**config.mk**
```make
export PLATFORM = asap7
export DESIGN_NAME = led_pattern_sequencer
export DESIGN_NICKNAME = d
export VERILOG_FILES = /design/src/rtl/led_seq_pkg.sv /design/src/rtl/tick_prescaler.sv /design/src/rtl/led_pattern_sequencer.sv
export SDC_FILE = /design/constraint.sdc
export NUM_CORES = 1
export LEC_CHECK = 0
export BUFFER_PORTS_ARGS = -buffer_cell BUFx2_ASAP7_75t_R
export CORE_MARGIN = 0.75
export CORE_UTILIZATION = 30
export CORNER = TC
export CTS_CLUSTER_SIZE = 25
export DETAILED_ROUTE_END_ITERATION = 16
export HOLD_SLACK_MARGIN = 12.0
export MAX_ROUTING_LAYER = M5
export PLACE_DENSITY = 0.53
export SLEW_MARGIN = 10
export SYNTH_ARGS = -nofsm -noshare
export SYNTH_HDL_FRONTEND = slang
export SYNTH_SLANG_ARGS = --single-unit
```
**constraint.sdc**
```tcl
# times in ps, capacitances in fF
create_clock -name clk -period 1238 [get_ports clk]
set_clock_uncertainty 20 [all_clocks]
set_input_delay 185.7 -clock clk [delete_from_list [all_inputs] [get_ports clk]]
set_output_delay 185.7 -clock clk [all_outputs]
set_load 0.5 [all_outputs]
```
**src/rtl/led_seq_pkg.sv**
```systemverilog
// Shared mode encoding and request decode for the LED pattern sequencer.
package led_seq_pkg;

  localparam int unsigned MODE_W = 3;

  localparam logic [MODE_W-1:0] MODE_OFF      = 3'd0;
  localparam logic [MODE_W-1:0] MODE_WALK     = 3'd1;
  localparam logic [MODE_W-1:0] MODE_BOUNCE   = 3'd2;
  localparam logic [MODE_W-1:0] MODE_COUNT    = 3'd3;
  localparam logic [MODE_W-1:0] MODE_ALLBLINK = 3'd4;

  // Unused codes fold onto OFF so the mode register only ever holds legal modes.
  function automatic logic [MODE_W-1:0] decode_mode(input logic [MODE_W-1:0] code);
    return (code > MODE_ALLBLINK) ? MODE_OFF : code;
  endfunction

endpackage

```
**src/rtl/tick_prescaler.sv**
```systemverilog
// Divides clk into a one-cycle tick every TICK_DIV cycles; tick is registered.
module tick_prescaler #(
  parameter int unsigned TICK_DIV = 25_000_000
) (
  input  logic clk,
  input  logic rst,
  output logic tick
);

  localparam int unsigned CntW = (TICK_DIV > 1) ? $clog2(TICK_DIV) : 1;
  localparam logic [CntW-1:0] CntMax = CntW'(TICK_DIV - 1);

  logic [CntW-1:0] cnt_q, cnt_d;
  logic            tick_q;

  always_comb begin
    cnt_d = (cnt_q == CntMax) ? '0 : cnt_q + CntW'(1);
  end

  // tick_q tracks "cnt_q == CntMax" one register stage ahead so it lines up exactly.
  always_ff @(posedge clk) begin
    if (rst) begin
      cnt_q  <= '0;
      tick_q <= 1'b0;
    end else begin
      cnt_q  <= cnt_d;
      tick_q <= (cnt_d == CntMax);
    end
  end

  assign tick = tick_q;

endmodule

```
**src/rtl/led_pattern_sequencer.sv**
```systemverilog
// LED bank sequencer: mode FSM with tick-aligned mode switching over a valid/ready port.
module led_pattern_sequencer
  import led_seq_pkg::*;
#(
  parameter int unsigned TICK_DIV = 25_000_000,
  parameter int unsigned N_LED    = 40,
  parameter int unsigned N_BLINK  = 4
) (
  input  logic               clk,
  input  logic               rst,
  input  logic               mode_req_valid,
  input  logic [MODE_W-1:0]  mode_req,
  output logic               mode_req_ready,
  output logic               step_tick,
  output logic [MODE_W-1:0]  cur_mode,
  output logic [N_LED-1:0]   led,
  output logic [N_BLINK-1:0] blink
);

  logic               tick;
  logic [MODE_W-1:0]  mode_q, pend_q;
  logic               pend_valid_q, ready_q, dir_q;
  logic [N_LED-1:0]   led_q;
  logic [N_BLINK-1:0] blink_q;

  logic [N_LED-1:0]   led_step, led_init;
  logic               dir_step, move_up;

  tick_prescaler #(
    .TICK_DIV (TICK_DIV)
  ) u_tick_prescaler (
    .clk  (clk),
    .rst  (rst),
    .tick (tick)
  );

  always_comb begin
    led_step = '0;
    dir_step = dir_q;
    move_up  = 1'b0;
    case (mode_q)
      MODE_WALK:     led_step = {led_q[N_LED-2:0], led_q[N_LED-1]};
      MODE_BOUNCE: begin
        // Turn around at either end so endpoints are lit for a single step.
        move_up  = dir_q ? ~led_q[N_LED-1] : led_q[0];
        led_step = move_up ? (led_q << 1) : (led_q >> 1);
        dir_step = move_up;
      end
      MODE_COUNT:    led_step = led_q + N_LED'(1);
      MODE_ALLBLINK: led_step = ~led_q;
      default:       led_step = '0;
    endcase
  end

  always_comb begin
    case (pend_q)
      MODE_WALK, MODE_BOUNCE: led_init = N_LED'(1);
      MODE_ALLBLINK:          led_init = '1;
      default:                led_init = '0;
    endcase
  end

  always_ff @(posedge clk) begin
    if (rst) begin
      mode_q       <= MODE_OFF;
      pend_q       <= MODE_OFF;
      pend_valid_q <= 1'b0;
      ready_q      <= 1'b1;
      dir_q        <= 1'b1;
      led_q        <= '0;
      blink_q      <= '0;
    end else begin
      if (tick) begin
        blink_q <= blink_q + N_BLINK'(1);
        if (pend_valid_q) begin
          mode_q       <= pend_q;
          led_q        <= led_init;
          dir_q        <= 1'b1;
          pend_valid_q <= 1'b0;
          ready_q      <= 1'b1;
        end else begin
          led_q <= led_step;
          dir_q <= dir_step;
        end
      end
      // ready_q is low whenever a request is pending, so accept never races an apply.
      if (mode_req_valid && ready_q) begin
        pend_q       <= decode_mode(mode_req);
        pend_valid_q <= 1'b1;
        ready_q      <= 1'b0;
      end
    end
  end

  assign mode_req_ready = ready_q;
  assign step_tick      = tick;
  assign cur_mode       = mode_q;
  assign led            = led_q;
  assign blink          = blink_q;

endmodule

```
# == Word level (Yosys, flattened, before mapping) ==
# Index checks and enable logic that the tools add are counted.
# word_totals
inputBits,6
word_cells,46
output_inout_bits,49
register_bits,79
# classes
n_mux,14
reduce_logical,8
n_eq_ne,9
bitwise,2
addsub,3
magnitude_cmp,1
# ops
op,n
$pmux W40 S4,1
$mux W40,2
$pmux W40 S2,1
$eq A25 B25 Y1 const B,2
$add A40 B1 Y40 const B,1
$not A40 Y40,1
$add A25 B1 Y25 const B,1
$mux W25,1
$eq A3 B2 Y1 const B,3
$mux W1,8
$eq A3 B1 Y1 const B,2
$eq A3 B3 Y1 const B,2
$reduce_and A2 Y1,3
$reduce_bool A2 Y1,3
$add A4 B1 Y4 const B,1
$gt A3 B3 Y1 const B,1
$mux W3,1
$reduce_or A2 Y1,1
$logic_and A1 B1 Y1,1
$not A1 Y1,1

# == Depth between registers and ports, before layout ==
# Gate-level depths: netlist (run 1).
# depth
depth_word,5
depth_mapped,8

# == Modules after synthesis ==
# From an unflattened synthesis (run 1), not the netlist that was laid out.
# unflattened
cells_unflattened,602
hier_area_um2,75.568
# by_module_without_submodules
mod,area_per_inst_um2,seq_area_each_um2,n_inst,cells_per_inst
led_pattern_sequencer,55.783,15.455,1,460
tick_prescaler,19.785,7.582,1,142

# == Least setup slack after synthesis (run 1) ==
# OpenSTA, ideal clock, no wires.
# synth_timing
path_kind,register to register
startpoint,register u_tick_prescaler.cnt_q[0]
endpoint,register u_tick_prescaler.tick_q (netlist: u_tick_prescaler.tick)
slack_ps,833.8
setup_ps,20.5
arrival_ps,363.7
path_stages_with_launch,9
path_buffers,2
path_cell_list,DFFHQNx1 -> OR5x1 -> BUFx6f -> OR5x1 -> BUFx3 -> OR4x1 -> XNOR2x2 -> AND5x1 -> AND4x2
# synth_via
elab_chain_cells,3
# synth_lines
item,line,text
start: declaration,tick_prescaler.sv:13,"logic [CntW-1:0] cnt_q, cnt_d;"
start signal: assignment,tick_prescaler.sv:26,cnt_q <= cnt_d;
$add A25 B1 Y25 or $eq A25 B25 Y1 (tied branches),tick_prescaler.sv:17,cnt_d = (cnt_q == CntMax) ? '0 : cnt_q + CntW'(1);
$mux W25 *,tick_prescaler.sv:17,
$eq A25 B25 Y1 *,tick_prescaler.sv:27,tick_q <= (cnt_d == CntMax);
end signal: assignment,tick_prescaler.sv:27,
end: declaration,tick_prescaler.sv:14,logic tick_q;
# Every way passes the cells marked *; elsewhere a longest branch is shown, timed or not.
# A chain may end at the register's enable or synchronous reset.

# == Worst setup path in the final report (run 1) ==
# layout_timing
startpoint,register u_tick_prescaler.tick_q (netlist: u_tick_prescaler.tick)
endpoint,output step_tick
# layout_lines
item,line,text
end: declaration,led_pattern_sequencer.sv:14,"output logic step_tick,"
# No word-level cell between the ends.

==> run_results.csv, run 1 <==
group,metric,value,unit
outcome,status,"finished, final reports clean",
clocking,cts_tree,"done",
logic_synthesis,seq_area_frac_synth,28.1,%
timing,timing.fmax,2.22,GHz
drt,finalWirelength,1930,um
floorplanning,io_pins,55,
clocking,cts_buffer_depth,2,
floorplanning,dieHeight,18.0,um
cells_and_area,insertedDiodeCount,0,
pwr,p_leak,86.2,nW
cells_and_area,drive_gt1_share,38.8,%
cells_and_area,final.fill_count,1282,
drt,drt_iter0_markers,246,
logic_synthesis,syn-mean-instance-area,0.125,um^2
floorplanning,core-area,267,um^2
floorplanning,die_x,18.0,um
clocking,postCtsSetupBuffers,0,
floorplanning,rows,60,
timing,drv_slew,0,
critical_path,worstPathArrival,244,ps
clocking,cts_buffers,9,
drt,wl_m2,801,um
critical_path,criticalPathCategory,"register to output port",
clocking,insertion_delay,67,ps
grt,grt_pass1_vias,5844,
clocking,path_clk_slew,28,ps
clocking,cts_max_level,3,
logic_synthesis,synth_nets,663,
timing,worst_slack,788,ps
cells_and_area,area_delta_synth_final,7.28,%
clocking,cts.sinks,79,
grt,grt_max_degree,41,
grt,grtUsageTotal,9.41,%
drt,routed-wl-m4,132,um
drt,wl_m3,959,um
logic_synthesis,syn_inst,657,
grt,grt_pass1_wl,3040,um
placement,place_hpwl,1290,um
floorplanning,dieArea,325,um^2
pwr,powerDensity,1570,nW/um^2
min_path,hp-class,"register to register",
placement,place_ws,752,ps
drt,drtAntennaViolNets,0,
timing,finalHoldViolCount,0,
critical_path,setup.worst_path.end_class,"output port",
timing,rsz0062_at_grt,"false",
timing,maxSlewHeadroom,16.2,%
logic_synthesis,ys_warn_count,1,
drt,vias,6371,
drt,avgViaCountPerCell,7.96,
drt,wire_per_inst,2.41,um
clocking,holdBufCountCts,0,
clocking,post_cts_resized,0,
logic_synthesis,ys.flop_type,"DFFHQNx1",
drt,drc_errors,0,
critical_path,crit_fanout,30,
logic_synthesis,ys_seq_elements,79,
logic_synthesis,synthArstFlopShare,0,%
clocking,clock-root-buffer,"BUFx4",
logic_synthesis,synth_cell_type_count,35,
pwr,total_power,0.138,mW
timing,setup_tns,0,ps
timing,fin_crit,450,ps
critical_path,required,1032,ps
logic_synthesis,synthesis.area,81.9,um^2
pwr,vdd_ir_drop_max,656,uV
placement,portBuffers,54,
timing,worst_pin_slew,268,ps
cells_and_area,final_nets,681,
flow_run,cap_violations,0,
drt,drtPass1Iterations,4,
floorplanning,initial_core_util,30.7,%
placement,place_congestion,0.564,
critical_path,critPathLaunchType,"register",
timing,fin_crit_sh,36.3,%
grt,grt_overflow,0,
timing,setup_viol_count_final,0,
where the power goes:
group | switching, mW | internal [mW] | total, mW
registers | 0.000560 | 0.0756 | 0.0761
logic | 0.00332 | 0.00182 | 0.00520
clock network | 0.0300 | 0.0266 | 0.0566
total | 0.0339 | 0.104 | 0.138
cells in the final DEF (no fill, tap or decap), types with 5 or more instances in the layout:
cell,count
AND2x2,25
AND3x1,35
AND4x1,11
AO21x1,20
AO221x1,16
AO22x1,21
AOI211x1,5
AOI21x1,10
AOI221x1,6
BUFx2,54
BUFx3,5
BUFx4,9
DFFHQNx1,79
INVx1,64
NAND2x1,37
NOR2x1,18
OA211x2,27
OA21x2,69
OA31x2,24
OAI21x1,21
OR2x2,20
OR3x1,33
OR4x1,23
OR5x1,9
XNOR2x2,9
XOR2x2,10
sequential cells by signal, indices dropped and copies added, names as in the netlist:
signal	cells
mode_req_ready	1
cur_mode	3
led	40
pend_q	3
u_tick_prescaler.cnt_q	25
blink	4
u_tick_prescaler.tick	1
pend_valid_q	1
dir_q	1
final timing paths:
kind / slack, ps / end / start / cells after the start
setup / recovery: 788 / step_tick / u_tick_prescaler.tick / 3
hold / removal: 50 / led[14] / led[14] / 1
setup reg to reg: 804 / led[31] / led[1] / 6
hold reg to reg: 50 / led[14] / led[14] / 1
layer usage:
layer | up-vias | share of wire (%) | global-route usage (%)
M7 | - | 0 | -
M6 | 0 | 0 | -
M5 | 0 | 1.8 | 1.41
M4 | 39 | 6.8 | 1.75
M3 | 330 | 50 | 14.8
M2 | 3578 | 42 | 17.0
M1 | 2424 | - | -
Yosys cell counts (all sizes together), types with 5 or more instances:
cell / number / area [um^2]
AOI21: 10 / 1.17
XNOR2: 9 / 1.44
AO221: 16 / 2.33
NAND2: 37 / 3.24
AOI221: 6 / 1.22
AOI211: 5 / 0.875
BUF: 52 / 3.91
INV: 64 / 2.80
AO22: 21 / 2.76
XOR2: 10 / 1.60
AND4: 12 / 1.24
OA21: 69 / 7.04
NOR2: 18 / 1.57
OA31: 24 / 5.25
OR5: 9 / 1.05
AO21: 20 / 1.75
DFFHQN: 79 / 23.0
AND3: 36 / 3.27
OR2: 20 / 1.75
OA211: 27 / 3.15
OAI21: 21 / 2.45
OR3: 34 / 2.99
OR4: 23 / 2.35
AND2: 25 / 2.19
stage by stage:
stage | utilization (%) | cell area, um^2 | hold WS, ps | cells
floorplan | - | 81.9 | 45.3 | 657
global placement | 32.2 | 85.9 | 49.2 | 784
detailed placement | 32.2 | 85.9 | 50.0 | 784
CTS | 32.9 | 87.9 | 50.0 | 800
global route | 32.9 | 87.9 | 52.7 | 800
finish | 32.9 | 87.9 | 49.8 | 800
layout make-up:
type                    count  area, um^2  share of cell area (%)
multi-input cells         462        52.2                    59.4
well taps                 120        3.50                    3.98
flip-flops and latches     79        23.0                    26.2
repair buffers             59        4.37                    4.98
clock inverters             5       0.437                   0.498
inverters                  64        2.80                    3.19
clock buffers              11        1.56                    1.78
cell families after synthesis:
family / Yosys count / share of synthesized area, %
AND/OR/NAND/NOR: 219 / 24.8
flip-flops: 79 / 28.1
buffers and inverters: 116 / 8.19
XOR/XNOR: 19 / 3.72
AO/OA/AOI/OAI: 224 / 35.1
critical path, cell delays in order (launching register included):
cell and delay, ps:
DFFHQNx1 53, BUFx3 55, INVx1 29, BUFx2 27
(Power assumes the default switching activity.)
==> inputs of run 2 (changes only) <==
- clock period: 1238 -> 420 ps (I/O delays scaled with it)
==> run 2 against run 1 <==
  * Via count grew 2.8%
  * Global-route usage grew 0.32 points
  * Register-to-register slack lost 800 ps
  * Largest power group unchanged
  * Cell area grew 4.2%
  * Hold slack lost 33 ps
  * Power grew to 2.9 times the previous value
  * Utilization grew 1.4 points
  * Sequential power grew to 2.9 times the previous value
==> run_results.csv, run 2 (synthesis gave the netlist of run 1 again) <==
group,metric,value,unit
outcome,status,"finished, final reports clean",
placement,place_hpwl,1410,um
cells_and_area,drive_gt1_share,41.4,%
cells_and_area,layout_commonest_cell,"DFFHQNx1",
critical_path,ff2ff_setup_slack,7,ps
critical_path,required,456,ps
drt,drc_errors,0,
timing,setup_viol_count_final,0,
timing,rsz0062_at_grt,"false",
clocking,insertion_delay,70,ps
floorplanning,core-area,267,um^2
grt,grt_pass1_wl,3130,um
drt,drtPass1Iterations,4,
min_path,worstHoldStart,"rst",
clocking,cts_buffers,9,
floorplanning,die_x,18.0,um
drt,vias,6551,
pwr,p_leak,92.0,nW
critical_path,crit_chain,"OR5x1 > OR5x1 > OR4x1 > XNOR2x2 > AND5x1 > AND4x2",
timing,setup_tns,0,ps
clocking,path_clk_slew,34,ps
critical_path,criticalPathCategory,"register to register",
pwr,total_power,0.406,mW
clocking,postCtsSetupBuffers,0,
min_path,hold_path_end,"pend_q[1]",
cells_and_area,insertedDiodeCount,0,
timing,fin_crit_sh,98.3,%
drt,finalWirelength,2010,um
critical_path,critPathMaxStageDelay,74,ps
floorplanning,initial_core_util,30.7,%
grt,grt_pass1_vias,5976,
grt,grtUsageTotal,9.72,%
placement,dp_cells,810,
floorplanning,rows,60,
floorplanning,io_pins,55,
cells_and_area,largest_reg_flops,40,
timing,timing.fmax,2.42,GHz
timing,hold_slack,16.5,ps
critical_path,critPathLaunchType,"register",
critical_path,rr_endpoint,"u_tick_prescaler.tick",
timing,drv_slew,0,
cells_and_area,fin_cells,830,
drt,wire_per_inst,2.43,um
grt,grt_overflow,0,
critical_path,setup.worst_path.end_class,"register",
placement,place_congestion,0.583,
critical_path,worstPathArrival,449,ps
min_path,hold_depth,2,
grt,grt_max_degree,37,
drt,avgViaCountPerCell,7.89,
cells_and_area,final.fill_count,1260,
pwr,powerDensity,4430,nW/um^2
drt,wl_m2,815,um
timing,maxSlewHeadroom,52.5,%
drt,routed-wl-m4,139,um
cells_and_area,final_cell_mix,"DFFHQNx1 (79), OA21x2 (69), INVx1 (64)",
critical_path,reg2reg_depth,6,
critical_path,critPathSlowestCell,"OR5x1",
timing,finalHoldViolCount,0,
drt,wl_m3,1020,um
drt,drtAntennaViolNets,0,
clocking,post_cts_resized,0,
pwr,vdd_ir_drop_max,2340,uV
critical_path,reg2reg_from,"u_tick_prescaler.cnt_q[4]",
clocking,clock-root-buffer,"BUFx4",
critical_path,critPathMostFrequentCell,"OR5x1",
timing,fin_crit,413,ps
floorplanning,dieHeight,18.0,um
clocking,cts.sinks,79,
flow_run,cap_violations,0,
clocking,cts_max_level,3,
critical_path,crit_fanout,8,
cells_and_area,final_nets,711,
cells_and_area,post-route-util,34.3,%
timing,worst_pin_slew,152,ps
min_path,hp-class,"primary input to register",
clocking,cts_buffer_depth,2,
clocking,cts_tree,"done",
floorplanning,dieArea,325,um^2
drt,drt_iter0_markers,194,
placement,portBuffers,54,
cells_and_area,area_delta_synth_final,11.8,%
[run 2: changes by cell type in the layout (fill, tap and decap cells not counted), sizes merged]
cell     change
INV          -3
BUF         +28
CKINVDC      +5
[run 2: cell type report]
class                      count  area [um^2]  share of cell area [%]
clock inverter                 7         2.01                    2.20
multi-input combinational    462         52.2                    57.0
tap                          120         3.50                    3.82
clock buffer                   9        0.919                    1.00
inverter                      64         2.80                    3.06
timing repair buffer          89         7.12                    7.77
sequential                    79         23.0                    25.2
[run 2: through the flow]
| stage | setup WS [ps] | area, um^2 |
|---|---|---|
| 5_1_grt | 0.234 | 91.6 |
| 3_3_place_gp | 17.4 | 88.3 |
| 2_1_floorplan | 15.8 | 81.9 |
| 6_report | 7.15 | 91.6 |
| 4_1_cts | 9.28 | 91.4 |
| 3_5_place_dp | 12.5 | 88.3 |
[run 2: worst max path at each step]
stage                                    startpoint               endpoint  slack, ps
after floorplan           u_tick_prescaler.cnt_q[0]  u_tick_prescaler.tick         16
after detailed placement  u_tick_prescaler.cnt_q[4]  u_tick_prescaler.tick         12
after global routing      u_tick_prescaler.cnt_q[4]  u_tick_prescaler.tick        0.2
after global placement    u_tick_prescaler.cnt_q[4]  u_tick_prescaler.tick         17
final                     u_tick_prescaler.cnt_q[4]  u_tick_prescaler.tick          7
after CTS                 u_tick_prescaler.cnt_q[4]  u_tick_prescaler.tick          9
[run 2: worst max-delay path: cells and delay by family, from the launching register on]
family	cells	cell delay, ps
XOR/XNOR	1	37
flip-flops	1	66
AND/OR/NAND/NOR	5	274
[run 2: power breakdown]
| part | switching (mW) | total (mW) | internal [mW] |
|---|---|---|---|
| Clock | 0.110 | 0.165 | 0.0549 |
| Combinational | 0.0112 | 0.0180 | 0.00675 |
| Sequential | 0.000896 | 0.223 | 0.222 |
| Total | 0.122 | 0.406 | 0.284 |
[run 2: metal layers]
layer,global-route usage (%),part of all wire (%),vias up
M7,-,0,-
M3,15.7,51,338
M5,1.20,1.6,0
M4,1.85,6.9,42
M6,-,0,0
M2,17.3,40,3687
M1,-,-,2484
[run 2: what timing repair did]
action	CTS	global route
endpoints found under the hold margin	4	1
endpoints found under the setup margin	0	0
hold buffers	2	2
==> inputs of run 3 (changes only) <==
- GPL_TIMING_DRIVEN: default -> 0
- PLACE_DENSITY: 0.53 -> default
- clock period: 420 -> 450 ps (I/O delays scaled with it)
==> run 3 against run 2 <==
  * Power increased by 6.3%
  * Cell area increased by 0.99%
  * Register-to-register slack improved by 21 ps
  * Sequential share of layout area decreased by 0.25 points
  * Clock power increased by 25%
  * Maximum frequency decreased by 2.1%
  * Final cell count increased by 2.2%
  * Largest power group unchanged
  * Hold slack improved by 4.3 ps
  * Global-route usage increased by 0.24 points
==> run_results.csv, run 3 (synthesis gave the netlist of run 1 again) <==
group,metric,value,unit
timing,fin_crit,422,ps
drt,vias,6557,
timing,setup_viol_count_final,0,
floorplanning,dieHeight,18.0,um
grt,grt_pass1_vias,5800,
cells_and_area,area_delta_synth_final,12.9,%
placement,place_hpwl,1490,um
placement,place_area,89.4,um^2
pwr,vdd_ir_drop_max,3090,uV
critical_path,critPathLaunchType,"register",
cells_and_area,largest_reg_flops,40,
clocking,post_cts_resized,0,
cells_and_area,final_nets,729,
clocking,cts_tree,"done",
min_path,hp-class,"primary input to register",
critical_path,ff2ff_setup_slack,28,ps
pwr,internal-power,0.337,mW
critical_path,reg2reg_from,"u_tick_prescaler.cnt_q[0]",
clocking,cts.sinks,79,
critical_path,reg2reg_depth,8,
pwr,seqPwrFrac,48.5,%
cells_and_area,insertedDiodeCount,0,
placement,place_congestion,0.617,
drt,drt_iter0_markers,172,
floorplanning,dieArea,325,um^2
clocking,holdBufCountCts,0,
clocking,path_clk_slew,30,ps
drt,wire_per_inst,2.45,um
critical_path,setup.worst_path.end_class,"register",
grt,grt_pass1_wl,3130,um
floorplanning,core-area,267,um^2
critical_path,crit_fanout,8,
grt,grt_overflow,0,
pwr,p_sw_share,21.9,%
grt,m3_usage,15.9,%
floorplanning,io_pins,55,
min_path,hold_path_end,"pend_q[0]",
pwr,p_comb_share,3.8,%
grt,grt_max_degree,15,
outcome,status,"finished, final reports clean",
drt,drtPass1Iterations,4,
floorplanning,rows,60,
pwr,clkPwrFrac,47.7,%
drt,drc_errors,0,
cells_and_area,fin_cells,848,
grt,busiest_layer,"M2",
cells_and_area,layout_commonest_cell,"BUFx2",
clocking,clock-root-buffer,"BUFx4",
grt,grtUsagem4,2.27,%
timing,setup_tns,0,ps
timing,finalHoldViolCount,0,
placement,portBuffers,54,
grt,grtUsageTotal,9.96,%
timing,drv_slew,0,
clocking,cts_buffers,9,
pwr,powerDensity,4670,nW/um^2
cells_and_area,drive_gt1_share,42.9,%
critical_path,rr_endpoint,"u_tick_prescaler.tick",
floorplanning,die_x,18.0,um
drt,finalWirelength,2080,um
clocking,cts_buffer_depth,2,
clocking,cts_max_level,3,
timing,maxSlewHeadroom,76.6,%
critical_path,required,483,ps
floorplanning,initial_core_util,30.7,%
cells_and_area,final.fill_count,1285,
grt,m2_usage,17.9,%
drt,avgViaCountPerCell,7.73,
clocking,insertion_delay,67,ps
pwr,p_leak,93.8,nW
min_path,hold_depth,4,
drt,drtAntennaViolNets,0,
placement,dp_cells,831,
cells_and_area,final_cell_mix,"BUFx2 (103), DFFHQNx1 (79), OA21x2 (69)",
clocking,postCtsSetupBuffers,0,
timing,worst_pin_slew,74.8,ps
cells_and_area,finalInstanceArea,92.5,um^2
min_path,worstHoldStart,"mode_req[2]",
timing,fin_crit_sh,93.8,%
pwr,power_switching,0.0944,mW
critical_path,criticalPathCategory,"register to register",
timing,rsz0062_at_grt,"false",
timing,timing.fmax,2.37,GHz
flow_run,cap_violations,0,
critical_path,worstPathArrival,455,ps
run 3: cell types whose count changed in the layout (fill, tap and decap cells not counted), moves of 2 or more:
cell,change
BUFx2,+45
BUFx10,+2
BUFx3,-25
BUFx24,+3
CKINVDCx6p67,-4
BUFx6f,-2
run 3: cell type report:
type                       count  area, um^2  share of cell area, %
buffer                        52        3.91                   4.23
clock buffer                  14        2.64                   2.85
clock inverter                 2       0.394                  0.426
inverter                      64        2.80                   3.03
multi-input combinational    462        52.2                   56.4
sequential                    79        23.0                   24.9
tap                          120        3.50                   3.78
timing repair buffer          55        4.01                   4.34
run 3: per-layer routing:
layer / up-vias / routed length [um] / part of all wire, %
M7: - / 0 / 0
M6: 0 / 0 / 0
M5: 0 / 24 / 1.2
M4: 38 / 182 / 8.8
M3: 370 / 1030 / 50
M2: 3629 / 840 / 40
M1: 2520 / - / -
run 3: power groups by stage:
stage	clock network, mW	registers, mW	logic [mW]
after floorplan	0	0.218	0.0119
after global placement	0	0.218	0.0161
after detailed placement	0	0.218	0.0161
after CTS	0.207	0.209	0.0162
after global routing	0.213	0.209	0.0171
final	0.206	0.209	0.0163
run 3: per-stage QoR:
stage | hold WS (ps) | util, % | worst slack (ps) | power (mW)
6_report | 20.8 | 34.7 | 28.1 | 0.432
5_1_grt | 17.2 | 34.7 | 20.1 | 0.440
4_1_cts | 12.4 | 34.6 | 28.9 | 0.433
3_5_place_dp | 50.3 | 33.5 | 31.2 | 0.235
3_3_place_gp | 49.3 | 33.5 | 31.4 | 0.234
2_1_floorplan | 45.3 | - | 45.8 | 0.230
run 3: worst max path at each step:
| stage | slack [ps] | startpoint | cells past startpoint | endpoint |
|---|---|---|---|---|
| floorplan | 46 | u_tick_prescaler.cnt_q[0] | 8 | u_tick_prescaler.tick |
| global placement | 31 | u_tick_prescaler.cnt_q[0] | 8 | u_tick_prescaler.tick |
| detailed placement | 31 | u_tick_prescaler.cnt_q[0] | 8 | u_tick_prescaler.tick |
| CTS | 29 | u_tick_prescaler.cnt_q[0] | 8 | u_tick_prescaler.tick |
| global route | 20 | u_tick_prescaler.cnt_q[0] | 8 | u_tick_prescaler.tick |
| finish | 28 | u_tick_prescaler.cnt_q[0] | 8 | u_tick_prescaler.tick |
run 3: critical path: stages, from the launching register on:
cell      delay [ps]
DFFHQNx1          74
OR5x1             50
BUFx6f            24
OR5x1             46
BUFx3             26
OR4x1             52
XNOR2x2           37
AND5x1            41
AND4x2            35
